`src/rtl/trap_sequencer_pkg.sv`:
```
// Shared types, CSR addresses and mstatus field positions for the trap sequencer.
// The two status helpers encode machine-mode trap entry and mret exit.
package trap_sequencer_pkg;

    typedef logic [31:0] word_t;
    typedef logic [11:0] csr_addr_t;

    localparam csr_addr_t ISA_CSR_ADDR_MSTATUS = 12'h300;
    localparam csr_addr_t ISA_CSR_ADDR_MTVEC   = 12'h305;
    localparam csr_addr_t ISA_CSR_ADDR_MEPC    = 12'h341;
    localparam csr_addr_t ISA_CSR_ADDR_MCAUSE  = 12'h342;

    localparam int MIE    = 3;
    localparam int MPIE   = 7;
    localparam int MPP_LO = 11;
    localparam int MPP_HI = 12;

    typedef enum logic [2:0] {
        IDLE,
        T_EPC,
        T_CAUSE,
        T_STATUS,
        T_VEC,
        M_STATUS,
        M_EPC
    } trap_state_t;

    function automatic word_t trapEntryStatus(input word_t ms);
        word_t r;
        r              = ms;
        r[MPIE]        = ms[MIE];
        r[MIE]         = 1'b0;
        r[MPP_HI:MPP_LO] = 2'b11;
        return r;
    endfunction

    function automatic word_t trapReturnStatus(input word_t ms);
        word_t r;
        r              = ms;
        r[MIE]         = ms[MPIE];
        r[MPIE]        = 1'b1;
        r[MPP_HI:MPP_LO] = 2'b00;
        return r;
    endfunction

endpackage

```
`src/rtl/trap_sequencer_target_calc.sv`:
```
// Trap handler target from mtvec and cause; vectored interrupt dispatch is
// only present when TRAP_SEQUENCER_VECTORED_EN is defined.
module trap_target_calc
    import trap_sequencer_pkg::*;
(
    input  logic [31:0] mtvec_i,
    input  logic [31:0] cause_i,
    output logic [31:0] target_o
);

    word_t base;
    assign base = {mtvec_i[31:2], 2'b00};

`ifdef TRAP_SEQUENCER_VECTORED_EN
    // Interrupt offsets wrap modulo 2^32, so cause bit 30 falls off the top.
    logic unusedCauseBit;
    assign unusedCauseBit = cause_i[30];

    always_comb begin
        target_o = base;
        if (mtvec_i[1:0] == 2'b01 && cause_i[31]) begin
            target_o = base + {cause_i[29:0], 2'b00};
        end
    end
`else
    logic unusedDirectBits;
    assign unusedDirectBits = ^{cause_i, mtvec_i[1:0]};

    assign target_o = base;
`endif

endmodule

```
`src/rtl/trap_sequencer.sv`:
```
// Machine-mode trap entry / mret sequencer that walks the CSR file one access per cycle.
// Vectored interrupt targets depend on TRAP_SEQUENCER_VECTORED_EN (see trap_target_calc).
module trap_sequencer
    import trap_sequencer_pkg::*;
(
    input  logic        clk,
    input  logic        rst_n,
    input  logic        trap_req,
    input  logic [31:0] trap_cause,
    input  logic [31:0] trap_pc,
    input  logic        mret_req,
    output logic        ack,
    output logic [31:0] redirect_pc,
    output logic        busy,
    output logic        csr_write_en,
    output logic [11:0] csr_addr,
    output logic [31:0] csr_wdata,
    input  logic [31:0] csr_rdata,
    input  logic [31:0] mstatus
);

    trap_state_t state_q;
    logic [31:2] capPc_q;
    word_t       capCause_q;
    logic        csrWe_q;
    csr_addr_t   csrAddr_q;
    logic        ack_q;
    logic        busy_q;
    word_t       vecTarget;

    logic unusedPcBits;
    assign unusedPcBits = ^trap_pc[1:0];

    // Strobe, address, ack and busy are registered alongside the state so the
    // CSR port never sees a combinational path from the request lines.
    always_ff @(posedge clk or negedge rst_n) begin
        if (!rst_n) begin
            state_q    <= IDLE;
            capPc_q    <= '0;
            capCause_q <= '0;
            csrWe_q    <= 1'b0;
            csrAddr_q  <= '0;
            ack_q      <= 1'b0;
            busy_q     <= 1'b0;
        end else begin
            case (state_q)
                IDLE: begin
                    if (trap_req) begin
                        state_q    <= T_EPC;
                        capPc_q    <= trap_pc[31:2];
                        capCause_q <= trap_cause;
                        csrWe_q    <= 1'b1;
                        csrAddr_q  <= ISA_CSR_ADDR_MEPC;
                        busy_q     <= 1'b1;
                    end else if (mret_req) begin
                        state_q    <= M_STATUS;
                        csrWe_q    <= 1'b1;
                        csrAddr_q  <= ISA_CSR_ADDR_MSTATUS;
                        busy_q     <= 1'b1;
                    end
                end
                T_EPC: begin
                    state_q   <= T_CAUSE;
                    csrWe_q   <= 1'b1;
                    csrAddr_q <= ISA_CSR_ADDR_MCAUSE;
                end
                T_CAUSE: begin
                    state_q   <= T_STATUS;
                    csrWe_q   <= 1'b1;
                    csrAddr_q <= ISA_CSR_ADDR_MSTATUS;
                end
                T_STATUS: begin
                    state_q   <= T_VEC;
                    csrWe_q   <= 1'b0;
                    csrAddr_q <= ISA_CSR_ADDR_MTVEC;
                    ack_q     <= 1'b1;
                end
                M_STATUS: begin
                    state_q   <= M_EPC;
                    csrWe_q   <= 1'b0;
                    csrAddr_q <= ISA_CSR_ADDR_MEPC;
                    ack_q     <= 1'b1;
                end
                T_VEC, M_EPC: begin
                    state_q   <= IDLE;
                    csrWe_q   <= 1'b0;
                    csrAddr_q <= '0;
                    ack_q     <= 1'b0;
                    busy_q    <= 1'b0;
                end
                default: begin
                    state_q   <= IDLE;
                    csrWe_q   <= 1'b0;
                    csrAddr_q <= '0;
                    ack_q     <= 1'b0;
                    busy_q    <= 1'b0;
                end
            endcase
        end
    end

    // Status writes modify the live mstatus so bits owned elsewhere pass through.
    always_comb begin
        csr_wdata = '0;
        case (state_q)
            T_EPC:    csr_wdata = {capPc_q, 2'b00};
            T_CAUSE:  csr_wdata = capCause_q;
            T_STATUS: csr_wdata = trapEntryStatus(mstatus);
            M_STATUS: csr_wdata = trapReturnStatus(mstatus);
            default:  csr_wdata = '0;
        endcase
    end

    trap_target_calc u_target (
        .mtvec_i  (csr_rdata),
        .cause_i  (capCause_q),
        .target_o (vecTarget)
    );

    always_comb begin
        redirect_pc = '0;
        case (state_q)
            T_VEC:   redirect_pc = vecTarget;
            M_EPC:   redirect_pc = csr_rdata;
            default: redirect_pc = '0;
        endcase
    end

    assign ack          = ack_q;
    assign busy         = busy_q;
    assign csr_write_en = csrWe_q;
    assign csr_addr     = csrAddr_q;

endmodule
```
`config.mk`:
```
export PLATFORM = asap7
export DESIGN_NAME = trap_sequencer
export DESIGN_NICKNAME = d
export VERILOG_FILES = /design/src/rtl/trap_sequencer_pkg.sv /design/src/rtl/trap_sequencer_target_calc.sv /design/src/rtl/trap_sequencer.sv
export SDC_FILE = /design/constraint.sdc
export NUM_CORES = 1
export LEC_CHECK = 0
export BUFFER_PORTS_ARGS = -buffer_cell BUFx2_ASAP7_75t_R
export CAP_MARGIN = 20
export CORE_AREA = 1 1 12.3 12.5
export CORNER = BC
export CTS_BUF_LIST = BUFx4_ASAP7_75t_R
export CTS_CLUSTER_DIAMETER = 25
export DETAILED_ROUTE_END_ITERATION = 16
export DIE_AREA = 0 0 13.3 13.5
export PLACE_DENSITY = 0.83
export SETUP_SLACK_MARGIN = 5.0
export SLEW_MARGIN = 10
export SYNTH_ARGS = -nofsm -noshare
export SYNTH_HDL_FRONTEND = slang
export SYNTH_SLANG_ARGS = --single-unit
```
`constraint.sdc`:
```
# times in ps, capacitances in fF
create_clock -name clk -period 175 [get_ports clk]
set_input_delay 8.75 -clock clk [delete_from_list [all_inputs] [get_ports clk]]
set_output_delay 8.75 -clock clk [all_outputs]
set_load 2 [all_outputs]
```
==> impl_metrics.env, run 1 <==
export IMPL_status="complete, but fails checks"
export IMPL_violations="negative setup slack"
export IMPL_layout_common_cells="BUFx2 (333), AO21x1 (89), BUFx3 (79)"
export IMPL_fmaxAchievable_mhz=4243
export IMPL_async_reset_ff_share_pct=100.0
export IMPL_slew_violations=0
export IMPL_setup_slack_ps=-60.67
export IMPL_routabilityCongestion=0.5489
export IMPL_cp_startpoint="state_q[1]"
export IMPL_die_w_um=13.30
export IMPL_syn_avg_cell_area_um2=0.1325
export IMPL_crit_chain="BUFx6f -> INVx2 -> BUFx10 -> NAND2x2 -> OAI21x1 -> AO21x1 -> BUFx2"
export IMPL_wl_m3_mm=1.458
export IMPL_end_kind="output pin"
export IMPL_required_ps=166
export IMPL_syn_area_um2=63.74
export IMPL_r2r_end="capPc_q[13]"
export IMPL_top_layer="M5"
export IMPL_cts_buffer_depth=2
export IMPL_clockRootBuffer="BUFx4"
export IMPL_die_h_um=13.50
export IMPL_diodes=0
export IMPL_wl_mm=2.761
export IMPL_cts_tree="done"
export IMPL_finalCritPeriodShare_pct=134.7
export IMPL_reg2reg_setup_slack_ps=-36
export IMPL_ys_ff_latch=73
export IMPL_wl_m2_um=744
export IMPL_power_density_nw_per_um2=49240
export IMPL_final_common_cell="BUFx2"
export IMPL_finalSetupTns_ps=-4822
export IMPL_wl_per_cell_um=2.545
export IMPL_slew_headroom_pct=69.26
export IMPL_cp_arrival_ps=227
export IMPL_setup_viol=132
export IMPL_seq_area_frac_synth_pct=43.41
export IMPL_core_um2=127.4
export IMPL_routed_wl_m4_um=415
export IMPL_clock_skew_ps=3.155
export IMPL_max_stage_delay_ps=44
export IMPL_clk_latency_ps=48
export IMPL_drt_antenna_violating_nets=0
export IMPL_dp_hpwl_mm=1.272
export IMPL_start_kind="flop"
export IMPL_cp_endpoint="csr_wdata[31]"
export IMPL_clock_sinks=73
export IMPL_maxCapViolCount=0
export IMPL_rsz0062_at_grt="yes"
export IMPL_ios=211
export IMPL_hp_class="input pin to flop"
export IMPL_yosys_area_top_type="DFFASRHQNx1"
export IMPL_grt_overflow=0
export IMPL_rows=42
export IMPL_crit_reg2reg_launch="state_q[0]"
export IMPL_path_clk_slew_ps=18
export IMPL_critPathSlowestCell="DFFASRHQNx1"
export IMPL_initial_core_util_pct=50.05
export IMPL_io_buffers=200
export IMPL_drive_gt1_share_pct=59.74
export IMPL_drt_iter0_markers=129
export IMPL_drc_errors=0
export IMPL_num_vias=7620
export IMPL_power_w=0.005643
export IMPL_nets=1128
export IMPL_p_leak_nw=67.83
export IMPL_ir_drop_mv=31.51
export IMPL_grt_pass1_vias=7101
export IMPL_syn_instance_count=481
export IMPL_cp_max_fo=23
export IMPL_r2r_cells=7
export IMPL_synth_top_cells_by_area="DFFASRHQNx1 (43%), AO21x1 (12%), NOR2x1 (9.7%), AO32x1 (5.3%), OAI21x1 (5.3%)"
export IMPL_viasPerCell=7.023
export IMPL_hold_violations=0
export IMPL_grt_usage_pct=16.97
export IMPL_die_area_um2=179.6
export IMPL_grt_pass1_wl_mm=3.803
export IMPL_area_growth_syn_to_layout_pct=79.78
export IMPL_yosysWarnings=1
export IMPL_synth_top_area_share_pct=43.41
export IMPL_worstSetupPathType="flop to output pin"
export IMPL_grt_max_degree=28
export IMPL_worst_slew_pin_slew_ps=98.35
export IMPL_period_minus_slack_ps=235.7
export IMPL_cts_buffers=9
export IMPL_synth_flop_cell="DFFASRHQNx1"
export IMPL_hold_path_depth=4
export IMPL_htree_levels=3
export IMPL_drtPass1Iterations=4
export IMPL_ys_types=27
[report_power, final]
| group | total, W | switching (W) | internal, W |
|---|---|---|---|
| Combinational | 0.00379 | 0.00174 | 0.00205 |
| Sequential | 0.00146 | 0.000382 | 0.00108 |
| Clock | 0.000393 | 0.000234 | 0.000160 |
| Total | 0.00564 | 0.00236 | 0.00329 |
[worst max-delay path: cells and delay by family (launching register included)]
family	cells	cell delay, ps
DFF	1	44
and+or+nand+nor	1	21
buffers and inverters	4	66
AOI/OAI and AO/OA	2	28
[metrics by stage]
step                      hold slack [ps]  area, um2  setup slack, ps  cells  utilization (%)
after CTS                          -2.472      110.3           -44.68   1064            86.63
after global routing             0.006488      114.6           -59.71   1085            89.97
after floorplan                    -8.154      67.11            15.07    558                -
after global placement              23.55      84.35           -7.657    830            66.22
after detailed placement            23.79      84.35           -11.98    830            66.22
final                              0.6395      114.6           -60.67   1085            89.97
[synth_stat cells, types with 5 or more instances]
cell type	instances
AO21x1	89
DFFASRHQNx1	73
NOR2x1	71
INVx1	40
AND3x1	34
NAND2x1	30
AO32x1	29
BUFx2	29
OAI21x1	29
BUFx3	14
OA21x2	10
AO21x2	8
AND2x2	5
[repair_timing]
item	4_1_cts	5_1_grt
endpoints found under the setup margin	131	132
setup buffers	20	11
pin swaps	50	38
endpoints found under the hold margin	93	14
gates cloned	21	1
hold buffers	178	14
gates resized for setup	182	55
[layout make-up]
cell class | count | area (um2)
Tap cell | 84 | 2.449
Tie cell | 79 | 3.455
Sequential cell | 73 | 27.67
Clock buffer | 11 | 1.123
Inverter | 42 | 1.910
Timing Repair Buffer | 473 | 42.89
Multi-Input combinational cell | 318 | 34.79
Clock inverter | 5 | 0.3062
Fill cell | 370 | 12.77
[state kept, by name, summed over array words and instances, names as in the netlist]
signal        count
capCause_q       32
capPc_q          30
csr_addr          5
state_q           3
ack               1
busy              1
csr_write_en      1
[per-layer routing]
layer | vias to the layer above | global-route usage, %
M6 | 0 | 0
M4 | 152 | 5.162
M1 | 2575 | -
M2 | 3979 | 33.43
M3 | 914 | 37.64
M7 | - | 0
M5 | 0 | 6.479
[kinds of logic after synthesis]
kind of cell / count (synthesis) / share of synthesized area, %
AO/OA/AOI/OAI: 167 / 26.17
AND/OR/NAND/NOR: 149 / 20.70
buffers and inverters: 90 / 9.584
flip-flops: 73 / 43.41
other: 2 / 0.1372
[worst min-delay path by stage]
stage | start | slack, ps | end
6_report | mret_req | 0.6 | csr_addr[1]
5_1_grt | mret_req | 0.006 | csr_addr[1]
4_1_cts | trap_pc[6] | -2 | capPc_q[6]
3_5_place_dp | trap_cause[20] | 24 | capCause_q[20]
3_3_place_gp | trap_pc[15] | 24 | capPc_q[15]
2_1_floorplan | rst_n | -8 | ack
(Power assumes the default switching activity.)
==> run 2: changes to the inputs <==
==> constraint.sdc (replaced) <==
# times in ps, capacitances in fF
create_clock -name clk -period 222 [get_ports clk]
set_input_delay 11.1 -clock clk [delete_from_list [all_inputs] [get_ports clk]]
set_output_delay 11.1 -clock clk [all_outputs]
set_load 2 [all_outputs]
==> impl_metrics.env, run 2 (same netlist as run 1, synthesis figures left out) <==
export IMPL_status="complete, but fails checks"
export IMPL_violations="negative setup slack"
export IMPL_drtPass1Iterations=4
export IMPL_ios=211
export IMPL_drt_iter0_markers=121
export IMPL_cp_endpoint="capCause_q[16]"
export IMPL_fmaxAchievable_mhz=4190
export IMPL_maxCapViolCount=0
export IMPL_htree_levels=3
export IMPL_io_buffers=200
export IMPL_clock_skew_ps=2.541
export IMPL_drc_errors=0
export IMPL_multi_input_area_um2=30.85
export IMPL_cts_tree="done"
export IMPL_diodes=0
export IMPL_r2r_end="capCause_q[16]"
export IMPL_dpl_worst_slack_ps=17.24
export IMPL_cts_buffers=9
export IMPL_worstSetupPathType="flop to flop"
export IMPL_clk_latency_ps=46
export IMPL_drt_antenna_violating_nets=0
export IMPL_period_minus_slack_ps=238.6
export IMPL_slew_violations=0
export IMPL_start_kind="flop"
export IMPL_slew_headroom_pct=54.81
export IMPL_setup_slack_ps=-16.64
export IMPL_n_fill_cell=560
export IMPL_grt_usage_pct=12.83
export IMPL_max_stage_delay_ps=49
export IMPL_initial_core_util_pct=50.05
export IMPL_die_w_um=13.30
export IMPL_post_route_cell_area_um2=99.14
export IMPL_die_area_um2=179.6
export IMPL_ir_drop_mv=22.82
export IMPL_rows=42
export IMPL_clockRootBuffer="BUFx4"
export IMPL_crit_reg2reg_launch="state_q[0]"
export IMPL_setup_viol=50
export IMPL_p_leak_nw=51.47
export IMPL_core_um2=127.4
export IMPL_viasPerCell=6.355
export IMPL_num_vias=6444
export IMPL_grt_overflow=0
export IMPL_hold_violations=0
export IMPL_routabilityCongestion=0.5485
export IMPL_cp_startpoint="state_q[0]"
export IMPL_seq_area_um2=27.67
export IMPL_required_ps=265
export IMPL_hp_class="input pin to flop"
export IMPL_reg2reg_setup_slack_ps=-17
export IMPL_final_common_cell="BUFx2"
export IMPL_largest_reg_flops=32
export IMPL_layout_common_cells="BUFx2 (344), AO21x1 (89), DFFASRHQNx1 (73), TIEHIx1 (73), NOR2x1 (66)"
export IMPL_r2r_cells=7
export IMPL_dp_hpwl_mm=1.185
export IMPL_grt_pass1_vias=6207
export IMPL_grt_pass1_wl_mm=2.944
export IMPL_wl_per_cell_um=1.931
export IMPL_clock_sinks=73
export IMPL_cp_arrival_ps=282
export IMPL_nets=1060
export IMPL_crit_chain="BUFx3 -> BUFx3 -> AND4x2 -> BUFx24 -> NOR2x2 -> AO21x1 -> BUFx2"
export IMPL_cpMostUsedCell="BUFx3"
export IMPL_critPathSlowestCell="DFFASRHQNx1"
export IMPL_top_register="capCause_q"
export IMPL_place_area_um2=81.66
export IMPL_end_kind="flop"
export IMPL_power_density_nw_per_um2=37110
export IMPL_finalCritPeriodShare_pct=107.5
export IMPL_die_h_um=13.50
export IMPL_grt_max_degree=73
export IMPL_worst_slew_pin_slew_ps=144.6
export IMPL_wl_mm=1.958
export IMPL_area_growth_syn_to_layout_pct=55.53
export IMPL_path_clk_slew_ps=16
export IMPL_cts_buffer_depth=2
export IMPL_drive_gt1_share_pct=49.14
export IMPL_cp_max_fo=72
export IMPL_rsz0062_at_grt="yes"
[run 2: cell types whose count changed in the layout (fill, tap and decap cells not counted), sizes merged]
cell	previous run	this run
BUF	484	415
NOR2	74	75
INV	47	44
[run 2: layer usage]
layer	wire (um)	up-vias	global-route usage [%]
M5	100	0	4.784
M3	999	564	28.16
M4	236	109	3.971
M2	622	3334	25.64
M6	0	0	0
M7	0	-	0
M1	-	2437	-
[run 2: worst max-delay path, delay by kind of cell, from the launching register on]
kind	cells	cell delay, ps
compound gates	1	19
buf+inv	4	74
flops	1	49
simple gates	2	47
[run 2: how the worst min path moves through the flow]
stage / to / start / cells past startpoint
2_1_floorplan: ack / rst_n / 0
3_3_place_gp: capPc_q[16] / rst_n / 1
3_5_place_dp: capPc_q[15] / rst_n / 1
4_1_cts: capCause_q[10] / trap_cause[10] / 4
5_1_grt: capCause_q[14] / trap_cause[14] / 4
6_report: capCause_q[8] / trap_cause[8] / 4
[run 2: repair_timing]
item,4_1_cts,5_1_grt
setup buffers,12,8
gates resized for setup,46,18
endpoints found under the hold margin,86,19
hold buffers,151,19
pin swaps,27,24
cloned,4,0
endpoints found under the setup margin,63,52
[run 2: power by group]
group          internal, W  switching [W]  leakage (nW)
registers         0.000850       0.000211          8.40
logic              0.00120        0.00113          42.2
clock network     0.000121       0.000162         0.902
total              0.00217        0.00151          51.5
[run 2: stage by stage]
stage / hold WS, ps / util, % / std cells / total power (W) / setup TNS, ps
after detailed placement: 25.65 / 64.11 / 808 / 0.002944 / 0
after CTS: 0.004143 / 75.71 / 988 / 0.003542 / -59.24
after global placement: 25.24 / 64.11 / 808 / 0.002912 / 0
final: 1.193 / 77.84 / 1014 / 0.003679 / -345.3
after floorplan: -5.804 / - / 558 / 0.002571 / 0
after global routing: -0.2848 / 77.84 / 1014 / 0.003789 / -467.4
[run 2: area by class of cell]
cell class | instances | share of cell area [%]
Tap cell | 84 | 2.471
Inverter | 42 | 1.912
Multi-Input combinational cell | 319 | 31.12
Tie cell | 79 | 3.485
Timing Repair Buffer | 404 | 31.85
Clock buffer | 11 | 1.132
Clock inverter | 2 | 0.1176
Sequential cell | 73 | 27.91
==> run 3: changes to the inputs <==
--- a/config.mk
+++ b/config.mk
@@ -6,14 +6,15 @@
 export NUM_CORES = 1
 export LEC_CHECK = 0
 export BUFFER_PORTS_ARGS = -buffer_cell BUFx2_ASAP7_75t_R
-export CAP_MARGIN = 20
-export CORE_AREA = 1 1 12.3 12.5
+export CELL_PAD_IN_SITES_DETAIL_PLACEMENT = 0
+export CELL_PAD_IN_SITES_GLOBAL_PLACEMENT = 2
+export CORE_AREA = 1 1 15.5 15.7
 export CORNER = BC
 export CTS_BUF_LIST = BUFx4_ASAP7_75t_R
 export CTS_CLUSTER_DIAMETER = 25
 export DETAILED_ROUTE_END_ITERATION = 16
-export DIE_AREA = 0 0 13.3 13.5
-export PLACE_DENSITY = 0.83
+export DIE_AREA = 0 0 16.5 16.7
+export PLACE_DENSITY_LB_ADDON = 0.1
 export SETUP_SLACK_MARGIN = 5.0
 export SLEW_MARGIN = 10
 export SYNTH_ARGS = -nofsm -noshare
==> constraint.sdc (replaced) <==
# times in ps, capacitances in fF
create_clock -name clk -period 222 [get_ports clk]
set_input_delay 11.1 -clock clk [delete_from_list [all_inputs] [get_ports clk]]
set_output_delay 11.1 -clock clk [all_outputs]
set_load 1 [all_outputs]
==> impl_metrics.env, run 3 (same netlist as run 1, synthesis figures left out) <==
export IMPL_core_um2=211.0
export IMPL_largest_reg_flops=32
export IMPL_grt_overflow=0
export IMPL_die_h_um=16.70
export IMPL_finalSetupTns_ps=-242.8
export IMPL_ir_drop_mv=9.860
export IMPL_fmaxAchievable_mhz=4254
export IMPL_required_ps=211
export IMPL_rows=54
export IMPL_wl_mm=2.054
export IMPL_p_leak_nw=54.53
export IMPL_drtPass1Iterations=2
export IMPL_final_common_cell="BUFx2"
export IMPL_drc_errors=0
export IMPL_drt_antenna_violating_nets=0
export IMPL_nets=1104
export IMPL_slew_headroom_pct=71.98
export IMPL_max_stage_delay_ps=48
export IMPL_routed_wl_m4_um=190
export IMPL_path_clk_slew_ps=19
export IMPL_die_w_um=16.50
export IMPL_hp_class="input pin to async pin"
export IMPL_wl_m3_um=994
export IMPL_area_growth_syn_to_layout_pct=62.72
export IMPL_grt_pass1_vias=6368
export IMPL_top_register="capCause_q"
export IMPL_dp_hpwl_mm=1.353
export IMPL_cts_tree="done"
export IMPL_cpMostUsedCell="BUFx3"
export IMPL_drt_iter0_markers=80
export IMPL_drive_gt1_share_pct=51.07
export IMPL_crit_chain="BUFx3 -> NAND2x2 -> NOR2x2 -> AO32x1 -> AO21x1 -> BUFx3"
export IMPL_rsz0062_at_grt="yes"
export IMPL_start_kind="flop"
export IMPL_io_buffers=200
export IMPL_routabilityCongestion=0.5428
export IMPL_initial_core_util_pct=30.21
export IMPL_num_vias=6548
export IMPL_grt_usage_pct=8.898
export IMPL_wl_m2_um=739
export IMPL_maxCapViolCount=0
export IMPL_dpl_worst_slack_ps=20.99
export IMPL_setup_slack_ps=-13.09
export IMPL_clk_latency_ps=47
export IMPL_worst_slew_pin_slew_ps=89.66
export IMPL_cts_buffers=9
export IMPL_grt_max_degree=35
export IMPL_clock_skew_ps=2.311
export IMPL_critPathSlowestCell="DFFASRHQNx1"
export IMPL_power_density_nw_per_um2=37310
export IMPL_slew_violations=0
export IMPL_setup_viol=26
export IMPL_wl_per_cell_um=1.893
export IMPL_period_minus_slack_ps=235.1
export IMPL_viasPerCell=6.035
export IMPL_cts_buffer_depth=2
export IMPL_cp_max_fo=7
export IMPL_htree_levels=3
export IMPL_finalCritPeriodShare_pct=105.9
export IMPL_worstSetupPathType="flop to output pin"
export IMPL_clock_sinks=73
export IMPL_status="complete, but fails checks"
export IMPL_path_buf_inv=2
export IMPL_violations="negative setup slack"
export IMPL_ios=211
export IMPL_die_area_um2=275.6
export IMPL_layout_common_cells="BUFx2 (360), AO21x1 (89), DFFASRHQNx1 (73), TIEHIx1 (73), NOR2x1 (70)"
export IMPL_diodes=0
export IMPL_end_kind="output pin"
export IMPL_cp_arrival_ps=224
export IMPL_clockRootBuffer="BUFx4"
export IMPL_grt_pass1_wl_mm=3.080
export IMPL_hold_violations=0
export IMPL_cp_top_family="flip-flops"
run 3: repair_timing:
action                     4_1_cts  5_1_grt
setup buffers                   15       16
gates resized for setup         57       17
pin swaps                       23       23
hold endpoints to repair        93        8
gates cloned                     7        2
hold buffers                   177       14
setup endpoints to repair       62       37
run 3: worst reg2reg max path, stage delays in order (launching register included):
cell and delay (ps):
DFFASRHQNx1 58, BUFx3 26, AND4x2 28, BUFx3 20
BUFx3 30, AO21x1 20, BUFx2 13
run 3: through the flow:
step,cells,instance area (um2),hold slack (ps),util (%),power (W)
6_report,1085,103.7,0.4241,49.16,0.003870
5_1_grt,1085,103.7,0.7171,49.16,0.004022
4_1_cts,1055,100.9,-24.83,47.81,0.003773
3_5_place_dp,840,83.00,26.07,39.34,0.002914
3_3_place_gp,840,83.00,25.89,39.34,0.002902
2_1_floorplan,558,67.11,-5.804,-,0.002490
run 3: cell type report:
cell class                 instances  area, um2
clock inverter                     7     0.5686
inverter                          42      1.939
clock buffer                       9     0.9185
timing repair buffer             448      35.46
sequential                        73      27.67
fill                            1284      107.3
multi-input combinational        319      30.56
tap                              108      3.149
tie                               79      3.455
run 3: final timing paths:
path	start	endpoint	slack (ps)	cells past startpoint
setup reg to reg	state_q[1]	capCause_q[21]	17	6
min in group clk	mret_req	csr_addr[1]	2	4
max in group asynchronous	rst_n	capPc_q[11]	183	4
hold / removal	rst_n	capPc_q[6]	0.4	4
setup / recovery	state_q[0]	csr_wdata[16]	-13	6
hold reg to reg	capPc_q[7]	capPc_q[7]	50	2
run 3: report_power, final:
part / total [W] / switching (W) / internal, W / leakage, nW
clock network: 0.000313 / 0.000198 / 0.000115 / 1.09
logic: 0.00251 / 0.00111 / 0.00140 / 45.0
registers: 0.00105 / 0.000200 / 0.000848 / 8.40
total: 0.00387 / 0.00150 / 0.00237 / 54.5
run 3: routing by layer:
layer / up-vias / part of all wire (%) / global-route usage, %
M1: 2528 / - / -
M2: 3495 / 36 / 18.34
M3: 382 / 48 / 18.45
M4: 143 / 9.3 / 3.129
M5: 0 / 6.3 / 3.543
M6: 0 / 0 / 0
M7: - / 0 / 0
